<file path="src/rtl/dmem_acc.sv">
// rtl/dmem_acc.sv - hvcore data-memory access stage: loads, word stores, byte/half read-modify-write stores
module dmem_acc #(
    parameter int TIMEOUT = 64
) (
    input  logic        clk,
    input  logic        rst,
    input  logic        req_i,
    input  logic        wr_i,
    input  logic [1:0]  size_i,
    input  logic        signed_i,
    input  logic [31:0] addr_i,
    input  logic [31:0] wdata_i,
    output logic        stall_o,
    output logic        done_o,
    output logic        err_o,
    output logic [31:0] load_data_o,
    input  logic [31:0] dmem_rdata_i,
    input  logic        dmem_rdata_valid_i,
    output logic [31:0] dmem_addr_o,
    output logic [31:0] dmem_wdata_o,
    output logic        dmem_en_o,
    output logic        dmem_wr_o
);

    typedef enum logic [2:0] {
        IDLE, ST_WR, LD_REQ, LD_WAIT, RMW_REQ, RMW_WAIT, RMW_WR, DONE
    } state_t;

    state_t      state_q, state_d;
    logic [1:0]  size_q, size_d;
    logic        signed_q, signed_d;
    logic [1:0]  off_q, off_d;
    logic [15:0] st_data_q, st_data_d;
    logic [31:0] dmem_addr_q, dmem_addr_d;
    logic [31:0] dmem_wdata_q, dmem_wdata_d;
    logic        dmem_en_q, dmem_en_d;
    logic        dmem_wr_q, dmem_wr_d;
    logic        done_q, done_d;
    logic        err_q, err_d;
    logic [31:0] load_data_q, load_data_d;
    logic        misaligned;

`ifdef DMEM_ACC_TIMEOUT_EN
    localparam int CNT_W = $clog2(TIMEOUT + 1);
    logic [CNT_W-1:0] cnt_q, cnt_d;
`endif

    function automatic logic [31:0] extract(input logic [31:0] w, input logic [1:0] size,
                                            input logic [1:0] off, input logic sgn);
        logic [31:0] sh;
        logic [31:0] res;
        res = w;
        if (size == 2'b00) begin
            sh  = w >> {off, 3'b000};
            res = {{24{sgn & sh[7]}}, sh[7:0]};
        end else if (size == 2'b01) begin
            sh  = w >> {off[1], 4'b0000};
            res = {{16{sgn & sh[15]}}, sh[15:0]};
        end
        return res;
    endfunction

    function automatic logic [31:0] merge(input logic [31:0] w, input logic [15:0] d,
                                          input logic [1:0] size, input logic [1:0] off);
        logic [31:0] mask;
        logic [31:0] lane;
        if (size == 2'b00) begin
            mask = 32'h0000_00FF << {off, 3'b000};
            lane = {24'd0, d[7:0]} << {off, 3'b000};
        end else begin
            mask = 32'h0000_FFFF << {off[1], 4'b0000};
            lane = {16'd0, d} << {off[1], 4'b0000};
        end
        return (w & ~mask) | lane;
    endfunction

    assign misaligned = (size_i == 2'b11) ||
                        (size_i == 2'b01 && addr_i[0]) ||
                        (size_i == 2'b10 && addr_i[1:0] != 2'b00);

    always_comb begin
        state_d      = state_q;
        size_d       = size_q;
        signed_d     = signed_q;
        off_d        = off_q;
        st_data_d    = st_data_q;
        dmem_addr_d  = dmem_addr_q;
        dmem_wdata_d = 32'd0;
        dmem_en_d    = 1'b0;
        dmem_wr_d    = 1'b0;
        done_d       = 1'b0;
        err_d        = 1'b0;
        load_data_d  = load_data_q;
`ifdef DMEM_ACC_TIMEOUT_EN
        cnt_d        = cnt_q;
`endif
        case (state_q)
            IDLE: begin
                if (req_i) begin
                    size_d      = size_i;
                    signed_d    = signed_i;
                    off_d       = addr_i[1:0];
                    st_data_d   = wdata_i[15:0];
                    dmem_addr_d = {addr_i[31:2], 2'b00};
                    if (misaligned) begin
                        state_d = DONE;
                        done_d  = 1'b1;
                        err_d   = 1'b1;
                    end else if (wr_i && size_i == 2'b10) begin
                        state_d      = ST_WR;
                        dmem_en_d    = 1'b1;
                        dmem_wr_d    = 1'b1;
                        dmem_wdata_d = wdata_i;
                    end else if (!wr_i) begin
                        state_d   = LD_REQ;
                        dmem_en_d = 1'b1;
                    end else begin
                        state_d   = RMW_REQ;
                        dmem_en_d = 1'b1;
                    end
                end
            end
            ST_WR, RMW_WR: begin
                state_d = DONE;
                done_d  = 1'b1;
            end
            LD_REQ: begin
                state_d = LD_WAIT;
`ifdef DMEM_ACC_TIMEOUT_EN
                cnt_d   = '0;
`endif
            end
            LD_WAIT: begin
                if (dmem_rdata_valid_i) begin
                    state_d     = DONE;
                    done_d      = 1'b1;
                    load_data_d = extract(dmem_rdata_i, size_q, off_q, signed_q);
`ifdef DMEM_ACC_TIMEOUT_EN
                end else if (cnt_q == CNT_W'(TIMEOUT - 1)) begin
                    state_d     = DONE;
                    done_d      = 1'b1;
                    err_d       = 1'b1;
                    load_data_d = 32'd0;
                end else begin
                    cnt_d = cnt_q + 1'b1;
`endif
                end
            end
            RMW_REQ: begin
                state_d = RMW_WAIT;
`ifdef DMEM_ACC_TIMEOUT_EN
                cnt_d   = '0;
`endif
            end
            RMW_WAIT: begin
                if (dmem_rdata_valid_i) begin
                    state_d      = RMW_WR;
                    dmem_en_d    = 1'b1;
                    dmem_wr_d    = 1'b1;
                    dmem_wdata_d = merge(dmem_rdata_i, st_data_q, size_q, off_q);
`ifdef DMEM_ACC_TIMEOUT_EN
                end else if (cnt_q == CNT_W'(TIMEOUT - 1)) begin
                    state_d = DONE;
                    done_d  = 1'b1;
                    err_d   = 1'b1;
                end else begin
                    cnt_d = cnt_q + 1'b1;
`endif
                end
            end
            DONE: state_d = IDLE;
            default: state_d = IDLE;
        endcase
    end

    always_ff @(posedge clk) begin
        if (rst) begin
            state_q      <= IDLE;
            size_q       <= 2'b00;
            signed_q     <= 1'b0;
            off_q        <= 2'b00;
            st_data_q    <= 16'd0;
            dmem_addr_q  <= 32'd0;
            dmem_wdata_q <= 32'd0;
            dmem_en_q    <= 1'b0;
            dmem_wr_q    <= 1'b0;
            done_q       <= 1'b0;
            err_q        <= 1'b0;
            load_data_q  <= 32'd0;
`ifdef DMEM_ACC_TIMEOUT_EN
            cnt_q        <= '0;
`endif
        end else begin
            state_q      <= state_d;
            size_q       <= size_d;
            signed_q     <= signed_d;
            off_q        <= off_d;
            st_data_q    <= st_data_d;
            dmem_addr_q  <= dmem_addr_d;
            dmem_wdata_q <= dmem_wdata_d;
            dmem_en_q    <= dmem_en_d;
            dmem_wr_q    <= dmem_wr_d;
            done_q       <= done_d;
            err_q        <= err_d;
            load_data_q  <= load_data_d;
`ifdef DMEM_ACC_TIMEOUT_EN
            cnt_q        <= cnt_d;
`endif
        end
    end

    assign stall_o      = (state_q == IDLE && req_i) || (state_q != IDLE && state_q != DONE);
    assign done_o       = done_q;
    assign err_o        = err_q;
    assign load_data_o  = load_data_q;
    assign dmem_addr_o  = dmem_addr_q;
    assign dmem_wdata_o = dmem_wdata_q;
    assign dmem_en_o    = dmem_en_q;
    assign dmem_wr_o    = dmem_wr_q;

endmodule

</file>
<file path="config.mk">
export PLATFORM = ihp-sg13g2
export DESIGN_NAME = dmem_acc
export DESIGN_NICKNAME = d
export VERILOG_FILES = /design/src/rtl/dmem_acc.sv
export SDC_FILE = /design/constraint.sdc
export NUM_CORES = 1
export LEC_CHECK = 0
export BUFFER_PORTS_ARGS = -buffer_cell sg13g2_buf_2
export CORE_UTILIZATION = 50
export DETAILED_ROUTE_END_ITERATION = 6
export GPL_ROUTABILITY_DRIVEN = 0
export HOLD_SLACK_MARGIN = 0.06
export PLACE_DENSITY = 0.85
export SETUP_SLACK_MARGIN = 0.4
export SYNTH_ARGS = -nofsm -noshare
export SYNTH_HDL_FRONTEND = slang
export SYNTH_SLANG_ARGS = --single-unit
</file>
<file path="constraint.sdc">
create_clock -name clk -period 2.42 [get_ports clk]
set_clock_uncertainty 0.2 [all_clocks]
set_input_delay 0.121 -clock clk [delete_from_list [all_inputs] [get_ports clk]]
set_output_delay 0.121 -clock clk [all_outputs]
set_load 0.02 [all_outputs]
</file>
# Word-level counts from Yosys, hierarchy flattened
# Cells that the tools add are included.
classes:
  bitwise_logic: 6
  mux: 31
  n_eq_ne: 15
  n_shift: 6
  reduce_logical: 17
ops:
  columns: ["cell", "count"]
  rows:
  - ["32-bit two-way mux", 12]
  - ["32-bit one-hot mux with 2 select lines", 1]
  - ["32-bit AND", 1]
  - ["32-bit NOT", 1]
  - ["32-bit OR", 1]
  - ["16-bit by 5-bit left shift with 32-bit output", 1]
  - ["16-bit by 5-bit left shift with 32-bit output, first input constant", 1]
  - ["8-bit by 5-bit left shift with 32-bit output", 1]
  - ["8-bit by 5-bit left shift with 32-bit output, first input constant", 1]
  - ["32-bit by 5-bit right shift with 16-bit output", 1]
  - ["32-bit by 5-bit right shift with 8-bit output", 1]
  - ["3-bit one-hot mux with 7 select lines", 1]
  - ["3-bit two-way mux", 6]
  - ["3-bit equality test, second input constant", 4]
  - ["1-bit two-way mux", 8]
  - ["3-bit by 2-bit equality test with 1-bit output, second input constant", 2]
  - ["2-bit != test, second input constant", 3]
  - ["1-bit logical AND", 5]
  - ["2-bit by 1-bit equality test with 1-bit output, second input constant", 2]
  - ["2-bit equality test, second input constant", 2]
  - ["1-bit one-hot mux with 2 select lines", 2]
  - ["2-bit AND reduction", 2]
  - ["2-bit OR reduction", 2]
  - ["3-bit by 1-bit equality test with 1-bit output, second input constant", 1]
  - ["10 further kinds", 13]
totals:
  ff_bits: 122
  input_bits: 104
  wordCells: 87
  out_inout_bits: 101

# Longest topological paths before layout
# Gate-level depths: netlist of the first run.
depth:
  ltp_word: 9
  mapped_depth: 8
  depth_no_buf: 4

# Worst setup path before layout of the first run
# Ideal clock, no wire load.
synth_path:
  path_kind: "register to register"
  startpoint: "reg state_q[2]"
  endpoint: "reg dmem_wdata_q[0] (netlist: dmem_wdata_o[0])"
  required_ps: 2090
  arrival_ps: 1016
  setup_slack_ps: 1074
  setup_time_ps: 130
  n_path_buf: 3
  path_stages_with_launch: 8
  synth_period_minus_slack_ps: 1346
  path_cell_list: "dfrbpq_1 -> buf_16 -> or3_1 -> buf_4 -> nor3_2 -> buf_8 -> nand4_1 -> o21ai_1"
synth_via:
  elab_chain_cells: 2
  elab_cells_between_ends: 3
  cone_classes: "eq/ne: 1; mux: 1; reduce/logical: 1"
synth_lines:
  columns: ["element", "line_no", "text"]
  rows:
  - ["from (decl)", "29", "state_t state_q, state_d;"]
  - ["from (signal assigned)", "194", "state_q <= state_d;"]
  - ["3-bit equality test or 3-bit zero test (tied branches)", "97", "case (state_q)"]
  - ["32-bit one-hot mux with 2 select lines (*)", "97", null]
  - ["to (signal assigned)", "200", "dmem_wdata_q <= dmem_wdata_d;"]
  - ["to (decl)", "35", "logic [31:0] dmem_wdata_q, dmem_wdata_d;"]
# Mark *: on every way between the ends. The rest lies on a longest branch, timed or not.
# A chain may end at the register's enable or synchronous reset.

# Final worst setup path of the first run
layout_path:
  startpoint: "reg state_q[1]"
  endpoint: "reg dmem_wdata_q[14] (netlist: dmem_wdata_o[14])"
# Same word-level chain as after synthesis.

==> run_summary.xml, run 1 <==
<?xml version="1.0" encoding="UTF-8"?>
<metrics>
  <group name="status">
    <metric name="run_status" unit="">finished, violations left</metric>
    <metric name="failing_checks" unit="">max-fanout violations</metric>
  </group>
  <group name="sta">
    <metric name="grt_setup_unrepaired" unit="">false</metric>
    <metric name="timing.setup.tns" unit="ns">0</metric>
    <metric name="fanout_violations" unit="">1</metric>
    <metric name="final_max_slew_viol_count" unit="">0</metric>
    <metric name="fmax" unit="MHz">527</metric>
    <metric name="final_critical_delay_including_setup_and_external_delays" unit="ns">1.90</metric>
    <metric name="setup_viol" unit="">0</metric>
    <metric name="finalHoldViolations" unit="">0</metric>
    <metric name="slew_headroom" unit="%">77.1</metric>
    <metric name="timing_worst_slew_pin_value" unit="ns">0.573</metric>
    <metric name="setup_ws" unit="ns">0.522</metric>
    <metric name="final.period_utilization" unit="%">78.4</metric>
  </group>
  <group name="global_route">
    <metric name="grt_overflow_total" unit="">0</metric>
    <metric name="globalRouteTotalUtil" unit="%">13.4</metric>
    <metric name="antenna_violations_before_repair" unit="">0</metric>
    <metric name="first_global_vias" unit="">7082</metric>
    <metric name="first_pass_grt_wire_length" unit="µm">53400</metric>
    <metric name="maximum_number_of_pins_on_one_net_before_global_route_repair" unit="">17</metric>
  </group>
  <group name="synth">
    <metric name="synth.lib_cells_used.distinct" unit="">37</metric>
    <metric name="cell_type_contributing_the_most_total_cell_area_after_synthesis" unit="">sg13g2_dfrbpq_1</metric>
    <metric name="synth_largest_type_area_fraction" unit="%">50.4</metric>
    <metric name="synthesized_netlist_cell_count" unit="">710</metric>
    <metric name="synth_commonest_cells" unit="">129 x sg13g2_nand2_1, 122 x sg13g2_dfrbpq_1, 108 x sg13g2_a21oi_1, 74 x sg13g2_o21ai_1, 40 x sg13g2_nand3_1</metric>
    <metric name="syn_area_per_cell" unit="µm²">16.7</metric>
    <metric name="yosys_warnings" unit="">1</metric>
    <metric name="synth_most_common_cell" unit="">sg13g2_nand2_1</metric>
    <metric name="synthTopCellsByArea" unit="">sg13g2_dfrbpq_1 50%, sg13g2_a21oi_1 8.3%, sg13g2_nand2_1 7.9%</metric>
    <metric name="synthesis.area" unit="µm²">11900</metric>
    <metric name="ys.flop_type" unit="">sg13g2_dfrbpq_1</metric>
    <metric name="proportion_of_synthesized_chip_area_in_sequential_cells" unit="%">50.4</metric>
    <metric name="yosys_register_bits" unit="">122</metric>
  </group>
  <group name="cells_and_area">
    <metric name="net_count_reported_at_finish" unit="">1308</metric>
    <metric name="insertedDiodeCount" unit="">0</metric>
    <metric name="fillers" unit="">877</metric>
    <metric name="drive_gt1_share" unit="%">21.8</metric>
    <metric name="area_growth" unit="%">48.8</metric>
    <metric name="final_cell_count_no_fill" unit="">1208</metric>
    <metric name="final_util" unit="%">76.0</metric>
  </group>
  <group name="cts">
    <metric name="cts.sink_count" unit="">122</metric>
    <metric name="clkTransAtPathRegs" unit="ns">0.03</metric>
    <metric name="root_buffer" unit="">sg13g2_buf_8</metric>
    <metric name="clock_tree_from_tritoncts" unit="">built</metric>
    <metric name="cts_made_buffers" unit="">49</metric>
    <metric name="cts-htree-levels" unit="">5</metric>
    <metric name="cts_max_path_buffers" unit="">3</metric>
    <metric name="clk_latency" unit="ns">0.37</metric>
  </group>
  <group name="flow_run">
    <metric name="maxCapViolCount" unit="">0</metric>
  </group>
  <group name="critical_path">
    <metric name="timing.critical_path.to_type" unit="">register</metric>
    <metric name="worst_path_largest_cell_delay" unit="ns">0.37</metric>
    <metric name="most_frequent_cp_cell" unit="">sg13g2_buf_1</metric>
    <metric name="crit_required" unit="ns">2.46</metric>
    <metric name="slowest_stage" unit="">sg13g2_dlygate4sd3_1</metric>
    <metric name="cp.depth" unit="">8</metric>
    <metric name="timing.critical_path.cells" unit="">buf_1, nand2b_2, nor3_2, buf_1, buf_1, nand3_1, nand3_1, dlygate4sd3_1</metric>
    <metric name="critical_path_maximum_fanout" unit="">6</metric>
    <metric name="worstPathBufferInverterCount" unit="">4</metric>
    <metric name="critical_path_class" unit="">reg2reg</metric>
    <metric name="worst_setup_path_start_kind" unit="">register</metric>
    <metric name="timing.critical_path.arrival" unit="ns">1.94</metric>
    <metric name="worst_path_dominant_cell_family" unit="">buffers and inverters</metric>
    <metric name="worst-r2r-cell-count" unit="">8</metric>
  </group>
  <group name="place">
    <metric name="dp_worst_setup_slack" unit="ns">0.552</metric>
    <metric name="detailed_place_hpwl" unit="µm">24000</metric>
    <metric name="io_buffers" unit="">202</metric>
    <metric name="dp_cells" unit="">1040</metric>
  </group>
  <group name="die">
    <metric name="coreArea" unit="µm²">23200</metric>
    <metric name="die_height" unit="µm">189</metric>
    <metric name="floorplan.die.width" unit="µm">189</metric>
    <metric name="die_area" unit="µm²">35700</metric>
    <metric name="num_io_pins" unit="">205</metric>
    <metric name="number_of_tap_cells_added_at_floorplan" unit="">0</metric>
    <metric name="initial_utilization" unit="%">51.1</metric>
    <metric name="rows" unit="">40</metric>
  </group>
  <group name="power">
    <metric name="peakVddDrop" unit="V">0.00765</metric>
    <metric name="intPower" unit="mW">5.20</metric>
    <metric name="switching_share" unit="%">19.6</metric>
    <metric name="seq_power_share" unit="%">45.4</metric>
    <metric name="share_comb_of_total_power" unit="%">12.3</metric>
    <metric name="static-leakage-power" unit="nW">522</metric>
    <metric name="power_switching" unit="mW">1.27</metric>
    <metric name="clk_pwr_share" unit="%">42.4</metric>
    <metric name="power_per_cell_area" unit="nW/µm²">366</metric>
  </group>
  <group name="routing">
    <metric name="totalWireLength" unit="µm">36100</metric>
    <metric name="routed_wire_length_per_instance" unit="µm">29.9</metric>
    <metric name="drt-pass1-iter-count" unit="">5</metric>
    <metric name="detailroute.via_count" unit="">7254</metric>
    <metric name="post_route_ant_nets" unit="">0</metric>
    <metric name="drcViolationCount" unit="">0</metric>
    <metric name="routed_via_density" unit="">6.00</metric>
    <metric name="detailedRoute.firstIterationViolations" unit="">656</metric>
  </group>
  <group name="worst_hold_path">
    <metric name="timing.hold.worst.class" unit="">reg2reg</metric>
    <metric name="hold_depth" unit="">2</metric>
  </group>
</metrics>
==> registers in the layout, indices dropped and copies added, names as in the netlist <==
register	count
st_data_q	16
off_q	2
signed_q	1
err_o	1
state_q	3
dmem_en_o	1
dmem_wdata_o	32
dmem_addr_o	30
done_o	1
load_data_o	32
dmem_wr_o	1
size_q	2
==> worst paths after layout <==
kind                  startpoint          endpoint  slack [ns]
setup / recovery      state_q[1]  dmem_wdata_o[14]        0.52
hold / removal    dmem_addr_o[4]    dmem_addr_o[4]         0.1
setup reg to reg      state_q[1]  dmem_wdata_o[14]        0.52
hold reg to reg   dmem_addr_o[4]    dmem_addr_o[4]         0.1
==> cell type report <==
cell class / instances / area (µm²) / share of cell area (%)
Clock inverter: 6 / 32.7 / 0.185
Inverter: 31 / 169 / 0.956
Sequential cell: 122 / 5980 / 33.8
Timing Repair Buffer: 392 / 4230 / 24.0
Tie cell: 124 / 900 / 5.10
Clock buffer: 49 / 1500 / 8.52
Multi-Input combinational cell: 484 / 4850 / 27.4
==> power groups by stage <==
| stage | registers, mW | logic (mW) | clock network (mW) |
|---|---|---|---|
| global route | 2.94 | 0.848 | 2.86 |
| CTS | 2.93 | 0.751 | 2.75 |
| finish | 2.93 | 0.792 | 2.74 |
| floorplan | 2.98 | 0.429 | 0 |
| global placement | 2.95 | 0.617 | 0 |
| detailed placement | 2.95 | 0.632 | 0 |
==> worst min-delay path, stage by stage (launching register included) <==
cell and delay, ns:
sg13g2_dfrbpq_1 0.17, sg13g2_nand2_1 0.03, sg13g2_a21oi_1 0.05
==> cells in the final DEF (no fill, tap or decap), types with 3 or more instances in the layout <==
master and n:
sg13g2_a221oi_1 5, sg13g2_a21oi_1 108, sg13g2_dfrbpq_1 122, sg13g2_inv_1 37, sg13g2_buf_8 33, sg13g2_nand3_1 40, sg13g2_nand2b_1 9, sg13g2_a22oi_1 3
sg13g2_buf_1 76, sg13g2_buf_16 16, sg13g2_o21ai_1 74, sg13g2_tiehi 122, sg13g2_nor2b_1 8, sg13g2_nor2_1 7, sg13g2_nand2_1 129, sg13g2_a21o_1 3
sg13g2_buf_2 204, sg13g2_or2_1 5, sg13g2_and3_1 3, sg13g2_mux4_1 7, sg13g2_mux2_1 34, sg13g2_nand4_1 32, sg13g2_dlygate4sd3_1 112
==> layer usage <==
metal | vias up | global-route usage (%) | wire length [µm]
Metal3 | 432 | 19.2 | 15000
Metal4 | 13 | 1.44 | 3080
Metal5 | - | 0 | 80
Metal2 | 3374 | 34.7 | 18000
Metal1 | 3435 | - | -
==> kinds of logic after synthesis <==
| group | after synthesis | share of synthesized area [%] |
|---|---|---|
| AOI/OAI and AO/OA | 193 | 15.1 |
| other | 2 | 0.122 |
| and+or+nand+nor | 250 | 18.2 |
| muxes | 41 | 7.45 |
| DFF | 122 | 50.4 |
| buffers and inverters | 102 | 8.75 |
==> what timing repair did <==
item | in CTS | in global routing
setup buffers | 0 | 1
hold buffers | 111 | 1
setup endpoints to repair | 0 | 3
hold endpoints to repair | 122 | 1
gates resized for setup | 0 | 2
==> stage by stage <==
stage | power, mW | hold WS, ns | area [µm²]
4_1_cts | 6.43 | 0.0835 | 17600
5_1_grt | 6.65 | 0.0607 | 17700
2_1_floorplan | 3.40 | 0.0216 | 12700
3_3_place_gp | 3.56 | 0.0851 | 14300
3_5_place_dp | 3.58 | 0.0909 | 14300
6_report | 6.46 | 0.0958 | 17700
Power figures use the tool's default switching activity.
==> inputs of run 2 (changes only) <==
==> constraint.sdc (replaced) <==
create_clock -name clk -period 1.8 [get_ports clk]
set_clock_uncertainty 0.2 [all_clocks]
set_input_delay 0.09 -clock clk [delete_from_list [all_inputs] [get_ports clk]]
set_output_delay 0.09 -clock clk [all_outputs]
set_load 0.02 [all_outputs]
==> run_summary.xml, run 2 (synthesized netlist as in run 1, its figures left out) <==
<?xml version="1.0" encoding="UTF-8"?>
<metrics>
  <group name="critical_path">
    <metric name="timing.critical_path.cells" unit="">or3_2, nor2_2, buf_1, buf_1, buf_1, buf_1, buf_1, a21oi_1, and3_1</metric>
    <metric name="worstPathBufferInverterCount" unit="">5</metric>
    <metric name="timing.critical_path.arrival" unit="ns">1.44</metric>
    <metric name="rrSetupSlack" unit="ns">0.41</metric>
    <metric name="critical_path_maximum_fanout" unit="">7</metric>
    <metric name="crit_required" unit="ns">1.85</metric>
    <metric name="critical_path_class" unit="">reg2reg</metric>
    <metric name="timing.rr.end" unit="">state_q[0]</metric>
    <metric name="critPathLaunch" unit="">state_q[0]</metric>
    <metric name="regToRegStartpoint" unit="">state_q[0]</metric>
    <metric name="worst_path_largest_cell_delay" unit="ns">0.23</metric>
    <metric name="slowest_stage" unit="">sg13g2_or3_2</metric>
    <metric name="worst_path_dominant_cell_family" unit="">simple AND/OR/NAND/NOR gates</metric>
    <metric name="worst_setup_path_start_kind" unit="">register</metric>
    <metric name="most_frequent_cp_cell" unit="">sg13g2_buf_1</metric>
    <metric name="timing.critical_path.to_type" unit="">register</metric>
    <metric name="worst-r2r-cell-count" unit="">9</metric>
  </group>
  <group name="sta">
    <metric name="slew_headroom" unit="%">83.3</metric>
    <metric name="finalHoldViolations" unit="">0</metric>
    <metric name="timing_worst_slew_pin_value" unit="ns">0.419</metric>
    <metric name="fanout_violations" unit="">1</metric>
    <metric name="fmax" unit="MHz">718</metric>
    <metric name="timing.setup.tns" unit="ns">0</metric>
    <metric name="final_critical_delay_including_setup_and_external_delays" unit="ns">1.39</metric>
    <metric name="final_max_slew_viol_count" unit="">0</metric>
    <metric name="grt_setup_unrepaired" unit="">true</metric>
    <metric name="final.period_utilization" unit="%">77.4</metric>
    <metric name="setup_viol" unit="">0</metric>
  </group>
  <group name="cts">
    <metric name="clkTransAtPathRegs" unit="ns">0.02</metric>
    <metric name="clock_tree_from_tritoncts" unit="">built</metric>
    <metric name="clk_latency" unit="ns">0.37</metric>
    <metric name="cts_made_buffers" unit="">49</metric>
    <metric name="cts-htree-levels" unit="">5</metric>
    <metric name="cts_max_path_buffers" unit="">3</metric>
    <metric name="root_buffer" unit="">sg13g2_buf_8</metric>
    <metric name="cts.sink_count" unit="">122</metric>
  </group>
  <group name="global_route">
    <metric name="maximum_number_of_pins_on_one_net_before_global_route_repair" unit="">17</metric>
    <metric name="busiest_layer" unit="">Metal2</metric>
    <metric name="first_global_vias" unit="">7343</metric>
    <metric name="antenna_violations_before_repair" unit="">0</metric>
    <metric name="first_pass_grt_wire_length" unit="µm">56200</metric>
    <metric name="grtUsagemetal3" unit="%">19.9</metric>
    <metric name="grt_overflow_total" unit="">0</metric>
    <metric name="grtUsagemetal2" unit="%">36.5</metric>
    <metric name="globalRouteTotalUtil" unit="%">14.0</metric>
    <metric name="gr-usage-metal4" unit="%">1.57</metric>
  </group>
  <group name="die">
    <metric name="die_height" unit="µm">189</metric>
    <metric name="initial_utilization" unit="%">51.1</metric>
    <metric name="die_area" unit="µm²">35700</metric>
    <metric name="floorplan.die.width" unit="µm">189</metric>
    <metric name="num_io_pins" unit="">205</metric>
    <metric name="coreArea" unit="µm²">23200</metric>
    <metric name="number_of_tap_cells_added_at_floorplan" unit="">0</metric>
    <metric name="rows" unit="">40</metric>
  </group>
  <group name="power">
    <metric name="static-leakage-power" unit="nW">490</metric>
    <metric name="peakVddDrop" unit="V">0.0119</metric>
    <metric name="total_power" unit="mW">8.87</metric>
    <metric name="power_per_cell_area" unit="nW/µm²">482</metric>
  </group>
  <group name="routing">
    <metric name="totalWireLength" unit="µm">38300</metric>
    <metric name="routed_wire_length_per_instance" unit="µm">30.7</metric>
    <metric name="detailedRoute.firstIterationViolations" unit="">565</metric>
    <metric name="detailroute.via_count" unit="">7625</metric>
    <metric name="drt-pass1-iter-count" unit="">4</metric>
    <metric name="routed_via_density" unit="">6.10</metric>
    <metric name="post_route_ant_nets" unit="">0</metric>
    <metric name="drcViolationCount" unit="">0</metric>
  </group>
  <group name="status">
    <metric name="run_status" unit="">finished, violations left</metric>
    <metric name="failing_checks" unit="">max-fanout violations</metric>
  </group>
  <group name="cells_and_area">
    <metric name="area_growth" unit="%">55.1</metric>
    <metric name="multiInputGateArea" unit="µm²">4900</metric>
    <metric name="fillers" unit="">829</metric>
    <metric name="drive_gt1_share" unit="%">25.7</metric>
    <metric name="final_cell_mix" unit="">228 x sg13g2_buf_2, 128 x sg13g2_nand2_1, 128 x sg13g2_dlygate4sd3_1</metric>
    <metric name="seqCellArea" unit="µm²">5990</metric>
    <metric name="net_count_reported_at_finish" unit="">1351</metric>
    <metric name="insertedDiodeCount" unit="">0</metric>
    <metric name="layout.cells.most_common" unit="">sg13g2_buf_2</metric>
  </group>
  <group name="place">
    <metric name="detailed_place_hpwl" unit="µm">24100</metric>
    <metric name="io_buffers" unit="">202</metric>
  </group>
  <group name="worst_hold_path">
    <metric name="hold_start" unit="">size_i[1]</metric>
    <metric name="hold_depth" unit="">5</metric>
    <metric name="timing.hold.worst.class" unit="">in2reg</metric>
    <metric name="worstHoldEndpoint" unit="">state_q[1]</metric>
  </group>
  <group name="flow_run">
    <metric name="maxCapViolCount" unit="">0</metric>
  </group>
</metrics>
run 2: power by group:
part	switching, mW	total, mW	internal, mW
sequential	0.0685	3.95	3.88
clock	1.09	3.73	2.64
combinational	0.630	1.19	0.562
total	1.79	8.87	7.08
run 2: tightest hold or removal path: stages:
cell	delay, ns
sg13g2_buf_2	0.07
sg13g2_a21o_1	0.11
sg13g2_a21oi_2	0.16
sg13g2_or3_2	0.12
sg13g2_a21oi_1	0.05
run 2: worst max-delay path by stage:
stage,endpoint,depth (start not counted)
2_1_floorplan,dmem_wdata_o[0],7
3_3_place_gp,dmem_wdata_o[22],7
3_5_place_dp,dmem_wdata_o[23],4
4_1_cts,stall_o,4
5_1_grt,state_q[0],9
6_report,state_q[0],9
run 2: area by class of cell:
type	instances	share of cell area [%]
Inverter	31	0.917
Clock inverter	6	0.177
Sequential cell	122	32.5
Timing Repair Buffer	435	26.7
Clock buffer	49	8.17
Multi-Input combinational cell	484	26.6
Tie cell	124	4.89
run 2: stage by stage:
stage                     hold WS, ns  util (%)  area [µm²]  std cells  worst slack, ns
after floorplan              -0.00940         -       12700        832            0.454
after global placement         0.0604      61.7       14300       1045            0.266
after detailed placement       0.0636      61.7       14300       1045            0.208
after CTS                      0.0604      77.8       18100       1233            0.371
after global routing           0.0721      79.2       18400       1251            0.361
final                          0.0744      79.2       18400       1251            0.407
run 2: routing by layer:
layer	up-vias	routed length, µm
Metal5	-	73
Metal4	13	3550
Metal3	508	15800
Metal2	3586	18900
Metal1	3518	-
run 2: timing repair:
action,4_1_cts,5_1_grt
setup buffers,7,16
hold buffers,126,2
cloned,0,0
setup endpoints to repair,93,105
endpoints found under the hold margin,122,3
resized for setup,21,48
pin swaps,5,11
==> inputs of run 3 (changes only) <==
==> constraint.sdc (replaced) <==
create_clock -name clk -period 1.29 [get_ports clk]
set_clock_uncertainty 0.2 [all_clocks]
set_input_delay 0.0645 -clock clk [delete_from_list [all_inputs] [get_ports clk]]
set_output_delay 0.0645 -clock clk [all_outputs]
set_load 0.02 [all_outputs]
==> run_summary.xml, run 3 <==
<?xml version="1.0" encoding="UTF-8"?>
<metrics>
  <group name="place">
    <metric name="detailed_place_hpwl" unit="µm">24900</metric>
    <metric name="place_area" unit="µm²">15100</metric>
    <metric name="io_buffers" unit="">202</metric>
  </group>
  <group name="synth">
    <metric name="synth_commonest_cells" unit="">129 x sg13g2_nand2_1, 122 x sg13g2_dfrbpq_1, 108 x sg13g2_a21oi_1, 74 x sg13g2_o21ai_1, 40 x sg13g2_nand3_1</metric>
    <metric name="cell_type_contributing_the_most_total_cell_area_after_synthesis" unit="">sg13g2_dfrbpq_1</metric>
    <metric name="proportion_of_synthesized_chip_area_in_sequential_cells" unit="%">50.4</metric>
    <metric name="synth_largest_type_area_fraction" unit="%">50.4</metric>
    <metric name="synth.lib_cells_used.distinct" unit="">37</metric>
    <metric name="synthTopCellsByArea" unit="">sg13g2_dfrbpq_1 50%, sg13g2_a21oi_1 8.3%, sg13g2_nand2_1 7.9%</metric>
    <metric name="yosys_warnings" unit="">1</metric>
    <metric name="synthesized_netlist_cell_count" unit="">710</metric>
    <metric name="yosys_register_bits" unit="">122</metric>
    <metric name="syn_area_per_cell" unit="µm²">16.7</metric>
    <metric name="synthesis.area" unit="µm²">11900</metric>
    <metric name="synth_most_common_cell" unit="">sg13g2_nand2_1</metric>
    <metric name="ys.flop_type" unit="">sg13g2_dfrbpq_1</metric>
  </group>
  <group name="die">
    <metric name="num_io_pins" unit="">205</metric>
    <metric name="initial_utilization" unit="%">51.1</metric>
    <metric name="rows" unit="">40</metric>
    <metric name="die_height" unit="µm">189</metric>
    <metric name="floorplan.die.width" unit="µm">189</metric>
  </group>
  <group name="global_route">
    <metric name="maximum_number_of_pins_on_one_net_before_global_route_repair" unit="">17</metric>
  </group>
  <group name="sta">
    <metric name="timing.worst_endpoint.kind" unit="">sequential cell input</metric>
    <metric name="grt_repair_worst_endpoint" unit="">dmem_wdata_o[22]$_SDFF_PP0_/D</metric>
  </group>
  <group name="cts">
    <metric name="cts_max_path_buffers" unit="">3</metric>
    <metric name="cts.sink_count" unit="">122</metric>
    <metric name="root_buffer" unit="">sg13g2_buf_8</metric>
    <metric name="cts-htree-levels" unit="">5</metric>
    <metric name="cts_made_buffers" unit="">49</metric>
  </group>
  <group name="status">
    <metric name="last-stage-reached" unit="">global routing (5_1_grt)</metric>
    <metric name="run_status" unit="">stopped before the end</metric>
    <metric name="error" unit="">[ERROR DPL-0038] Utilization greater than 100%, impossible to legalize</metric>
  </group>
</metrics>
## run 3: metrics by stage
stage	hold slack (ns)	worst slack (ns)	setup TNS (ns)	std cells
global placement	0.0304	0.00904	0	1083
floorplan	-0.0297	0.00237	0	832
detailed placement	0.0369	-0.165	-2.56	1085
CTS	-0.151	-0.0452	-0.416	1325
## run 3: cell families after synthesis
group | count (synthesis) | synth area share (%)
multiplexers | 41 | 7.45
flip-flops | 122 | 50.4
buffers and inverters | 102 | 8.75
AND/OR/NAND/NOR | 250 | 18.2
AO/OA/AOI/OAI | 193 | 15.1
other | 2 | 0.122
## run 3: what timing repair did
item | in CTS
resized for setup | 272
cloned | 0
pin swaps | 43
hold endpoints to repair | 122
endpoints found under the setup margin | 221
hold buffers | 107
setup buffers | 76
==> inputs of run 4 (changes only) <==
==> config.mk (replaced) <==
export PLATFORM = ihp-sg13g2
export DESIGN_NAME = dmem_acc
export DESIGN_NICKNAME = d
export VERILOG_FILES = /design/src/rtl/dmem_acc.sv
export SDC_FILE = /design/constraint.sdc
export NUM_CORES = 1
export LEC_CHECK = 0
export BUFFER_PORTS_ARGS = -buffer_cell sg13g2_buf_2
export CORE_UTILIZATION = 35
export DETAILED_ROUTE_END_ITERATION = 6
export GPL_ROUTABILITY_DRIVEN = 0
export PLACE_DENSITY_LB_ADDON = 0.15
export SYNTH_ARGS = -nofsm -noshare
export SYNTH_HDL_FRONTEND = slang
export SYNTH_SLANG_ARGS = --single-unit
==> run_summary.xml, run 4 (synthesized netlist as in run 1, its figures left out) <==
<?xml version="1.0" encoding="UTF-8"?>
<metrics>
  <group name="die">
    <metric name="initial_utilization" unit="%">35.6</metric>
    <metric name="floorplan.die.width" unit="µm">219</metric>
    <metric name="die_area" unit="µm²">48000</metric>
    <metric name="num_io_pins" unit="">205</metric>
    <metric name="die_height" unit="µm">219</metric>
    <metric name="rows" unit="">48</metric>
    <metric name="number_of_tap_cells_added_at_floorplan" unit="">0</metric>
    <metric name="coreArea" unit="µm²">33400</metric>
  </group>
  <group name="routing">
    <metric name="drt-pass1-iter-count" unit="">4</metric>
    <metric name="detailroute.via_count" unit="">6787</metric>
    <metric name="totalWireLength" unit="µm">34400</metric>
    <metric name="routed_via_density" unit="">5.40</metric>
    <metric name="detailedRoute.firstIterationViolations" unit="">346</metric>
    <metric name="routed_wire_length_per_instance" unit="µm">27.4</metric>
    <metric name="post_route_ant_nets" unit="">0</metric>
    <metric name="drcViolationCount" unit="">0</metric>
  </group>
  <group name="cells_and_area">
    <metric name="final_cell_count_no_fill" unit="">1257</metric>
    <metric name="net_count_reported_at_finish" unit="">1356</metric>
    <metric name="area_growth" unit="%">58.6</metric>
    <metric name="layout.cells.most_common" unit="">sg13g2_buf_2</metric>
    <metric name="final_cell_mix" unit="">225 x sg13g2_buf_2, 128 x sg13g2_nand2_1, 122 x sg13g2_tiehi</metric>
    <metric name="drive_gt1_share" unit="%">28.3</metric>
    <metric name="fillers" unit="">1798</metric>
    <metric name="insertedDiodeCount" unit="">0</metric>
    <metric name="seqCellArea" unit="µm²">5990</metric>
    <metric name="multiInputGateArea" unit="µm²">4900</metric>
  </group>
  <group name="cts">
    <metric name="cts_made_buffers" unit="">49</metric>
    <metric name="clock_tree_from_tritoncts" unit="">built</metric>
    <metric name="root_buffer" unit="">sg13g2_buf_8</metric>
    <metric name="clkTransAtPathRegs" unit="ns">0.02</metric>
    <metric name="cts.sink_count" unit="">122</metric>
    <metric name="cts-htree-levels" unit="">5</metric>
    <metric name="cts_max_path_buffers" unit="">3</metric>
    <metric name="clk_latency" unit="ns">0.37</metric>
  </group>
  <group name="worst_hold_path">
    <metric name="hold_start" unit="">addr_i[6]</metric>
    <metric name="timing.hold.worst.class" unit="">in2reg</metric>
    <metric name="worstHoldEndpoint" unit="">dmem_addr_o[6]</metric>
    <metric name="hold_depth" unit="">4</metric>
  </group>
  <group name="sta">
    <metric name="timing_worst_slew_pin_value" unit="ns">0.209</metric>
    <metric name="slew_headroom" unit="%">91.7</metric>
    <metric name="fmax" unit="MHz">746</metric>
    <metric name="timing.setup.tns" unit="ns">-0.0941</metric>
    <metric name="setup_viol" unit="">13</metric>
    <metric name="final_max_slew_viol_count" unit="">0</metric>
    <metric name="fanout_violations" unit="">1</metric>
    <metric name="final_critical_delay_including_setup_and_external_delays" unit="ns">1.34</metric>
    <metric name="finalHoldViolations" unit="">0</metric>
    <metric name="grt_setup_unrepaired" unit="">true</metric>
    <metric name="final.period_utilization" unit="%">104</metric>
    <metric name="setup_ws" unit="ns">-0.0508</metric>
  </group>
  <group name="critical_path">
    <metric name="regToRegStartpoint" unit="">state_q[1]</metric>
    <metric name="worst_path_largest_cell_delay" unit="ns">0.18</metric>
    <metric name="timing.rr.end" unit="">dmem_wdata_o[1]</metric>
    <metric name="critical_path_maximum_fanout" unit="">8</metric>
    <metric name="worst-r2r-cell-count" unit="">8</metric>
    <metric name="worst_path_dominant_cell_family" unit="">simple AND/OR/NAND/NOR gates</metric>
    <metric name="timing.critical_path.to_type" unit="">register</metric>
    <metric name="timing.critical_path.cells" unit="">or3_1, buf_2, nor3_2, buf_8, buf_16, buf_8, nand4_1, o21ai_1</metric>
    <metric name="worst_setup_path_start_kind" unit="">register</metric>
    <metric name="worstPathBufferInverterCount" unit="">4</metric>
    <metric name="slowest_stage" unit="">sg13g2_dfrbpq_2</metric>
    <metric name="timing.critical_path.arrival" unit="ns">1.37</metric>
    <metric name="rrSetupSlack" unit="ns">-0.05</metric>
    <metric name="critical_path_class" unit="">reg2reg</metric>
    <metric name="most_frequent_cp_cell" unit="">sg13g2_buf_8</metric>
    <metric name="crit_required" unit="ns">1.32</metric>
  </group>
  <group name="global_route">
    <metric name="grt_overflow_total" unit="">0</metric>
    <metric name="globalRouteTotalUtil" unit="%">9.34</metric>
    <metric name="grtUsagemetal3" unit="%">15.2</metric>
    <metric name="antenna_violations_before_repair" unit="">0</metric>
    <metric name="busiest_layer" unit="">Metal2</metric>
    <metric name="gr-usage-metal4" unit="%">0.384</metric>
    <metric name="maximum_number_of_pins_on_one_net_before_global_route_repair" unit="">17</metric>
    <metric name="first_pass_grt_wire_length" unit="µm">50200</metric>
    <metric name="first_global_vias" unit="">6974</metric>
    <metric name="grtUsagemetal2" unit="%">22.6</metric>
  </group>
  <group name="power">
    <metric name="power_per_cell_area" unit="nW/µm²">658</metric>
    <metric name="static-leakage-power" unit="nW">1070</metric>
    <metric name="peakVddDrop" unit="V">0.0140</metric>
  </group>
  <group name="status">
    <metric name="failing_checks" unit="">max-fanout violations, negative setup slack</metric>
    <metric name="run_status" unit="">finished, violations left</metric>
  </group>
  <group name="flow_run">
    <metric name="maxCapViolCount" unit="">0</metric>
  </group>
  <group name="place">
    <metric name="dp_cells" unit="">1081</metric>
    <metric name="detailed_place_hpwl" unit="µm">26300</metric>
    <metric name="io_buffers" unit="">202</metric>
  </group>
</metrics>
run 4: worst max-delay path by stage:
| stage | from | to | depth (start not counted) |
|---|---|---|---|
| 2_1_floorplan | state_q[2] | dmem_wdata_o[0] | 7 |
| 3_3_place_gp | state_q[1] | st_data_q[0] | 6 |
| 5_1_grt | state_q[0] | dmem_wdata_o[1] | 8 |
| 3_5_place_dp | state_q[1] | dmem_wdata_o[18] | 7 |
| 4_1_cts | state_q[2] | dmem_wdata_o[18] | 8 |
| 6_report | state_q[1] | dmem_wdata_o[1] | 8 |
run 4: what timing repair did:
item,in CTS,in global routing
endpoints found under the hold margin,122,4
setup endpoints to repair,19,105
hold buffers,103,1
resized for setup,14,48
cloned,0,0
pin swaps,5,17
setup buffers,8,9
run 4: tightest hold or removal path, cell delays in order:
cell,delay [ns]
sg13g2_dlygate4sd3_1,0.36
sg13g2_buf_2,0.07
sg13g2_nand2_1,0.03
sg13g2_a21oi_1,0.05
run 4: area by class of cell:
type / count / share of cell area [%]
clock buffers: 50 / 8.03
clock inverters: 6 / 0.174
multi-input cells: 484 / 26.1
inverters: 31 / 0.897
tie cells: 124 / 4.78
flip-flops and latches: 122 / 31.8
repair buffers: 440 / 28.2
run 4: report_power, final:
group          switching [mW]  internal [mW]  total [mW]
clock network            1.48           3.69        5.18
registers              0.0811           5.41        5.50
logic                   0.844          0.875        1.72
run 4: metrics by stage:
stage | power [mW] | worst slack, ns | area, µm² | hold WS (ns) | utilization [%]
4_1_cts | 12.4 | -0.0300 | 18400 | -0.314 | 55.2
3_3_place_gp | 6.91 | -0.0122 | 15100 | 0.0379 | 45.2
6_report | 12.4 | -0.0508 | 18800 | 0.0458 | 56.4
3_5_place_dp | 6.91 | -0.0205 | 15100 | 0.0389 | 45.2
2_1_floorplan | 6.39 | -0.00191 | 12800 | -0.0297 | -
5_1_grt | 12.8 | -0.0882 | 18800 | 0.0229 | 56.4
run 4: routing by layer:
metal | wire (µm) | part of all wire (%) | vias to the layer above
Metal1 | - | - | 3542
Metal2 | 17600 | 51 | 3073
Metal3 | 15500 | 45 | 170
Metal4 | 1290 | 3.7 | 2
Metal5 | 5 | 0.015 | -
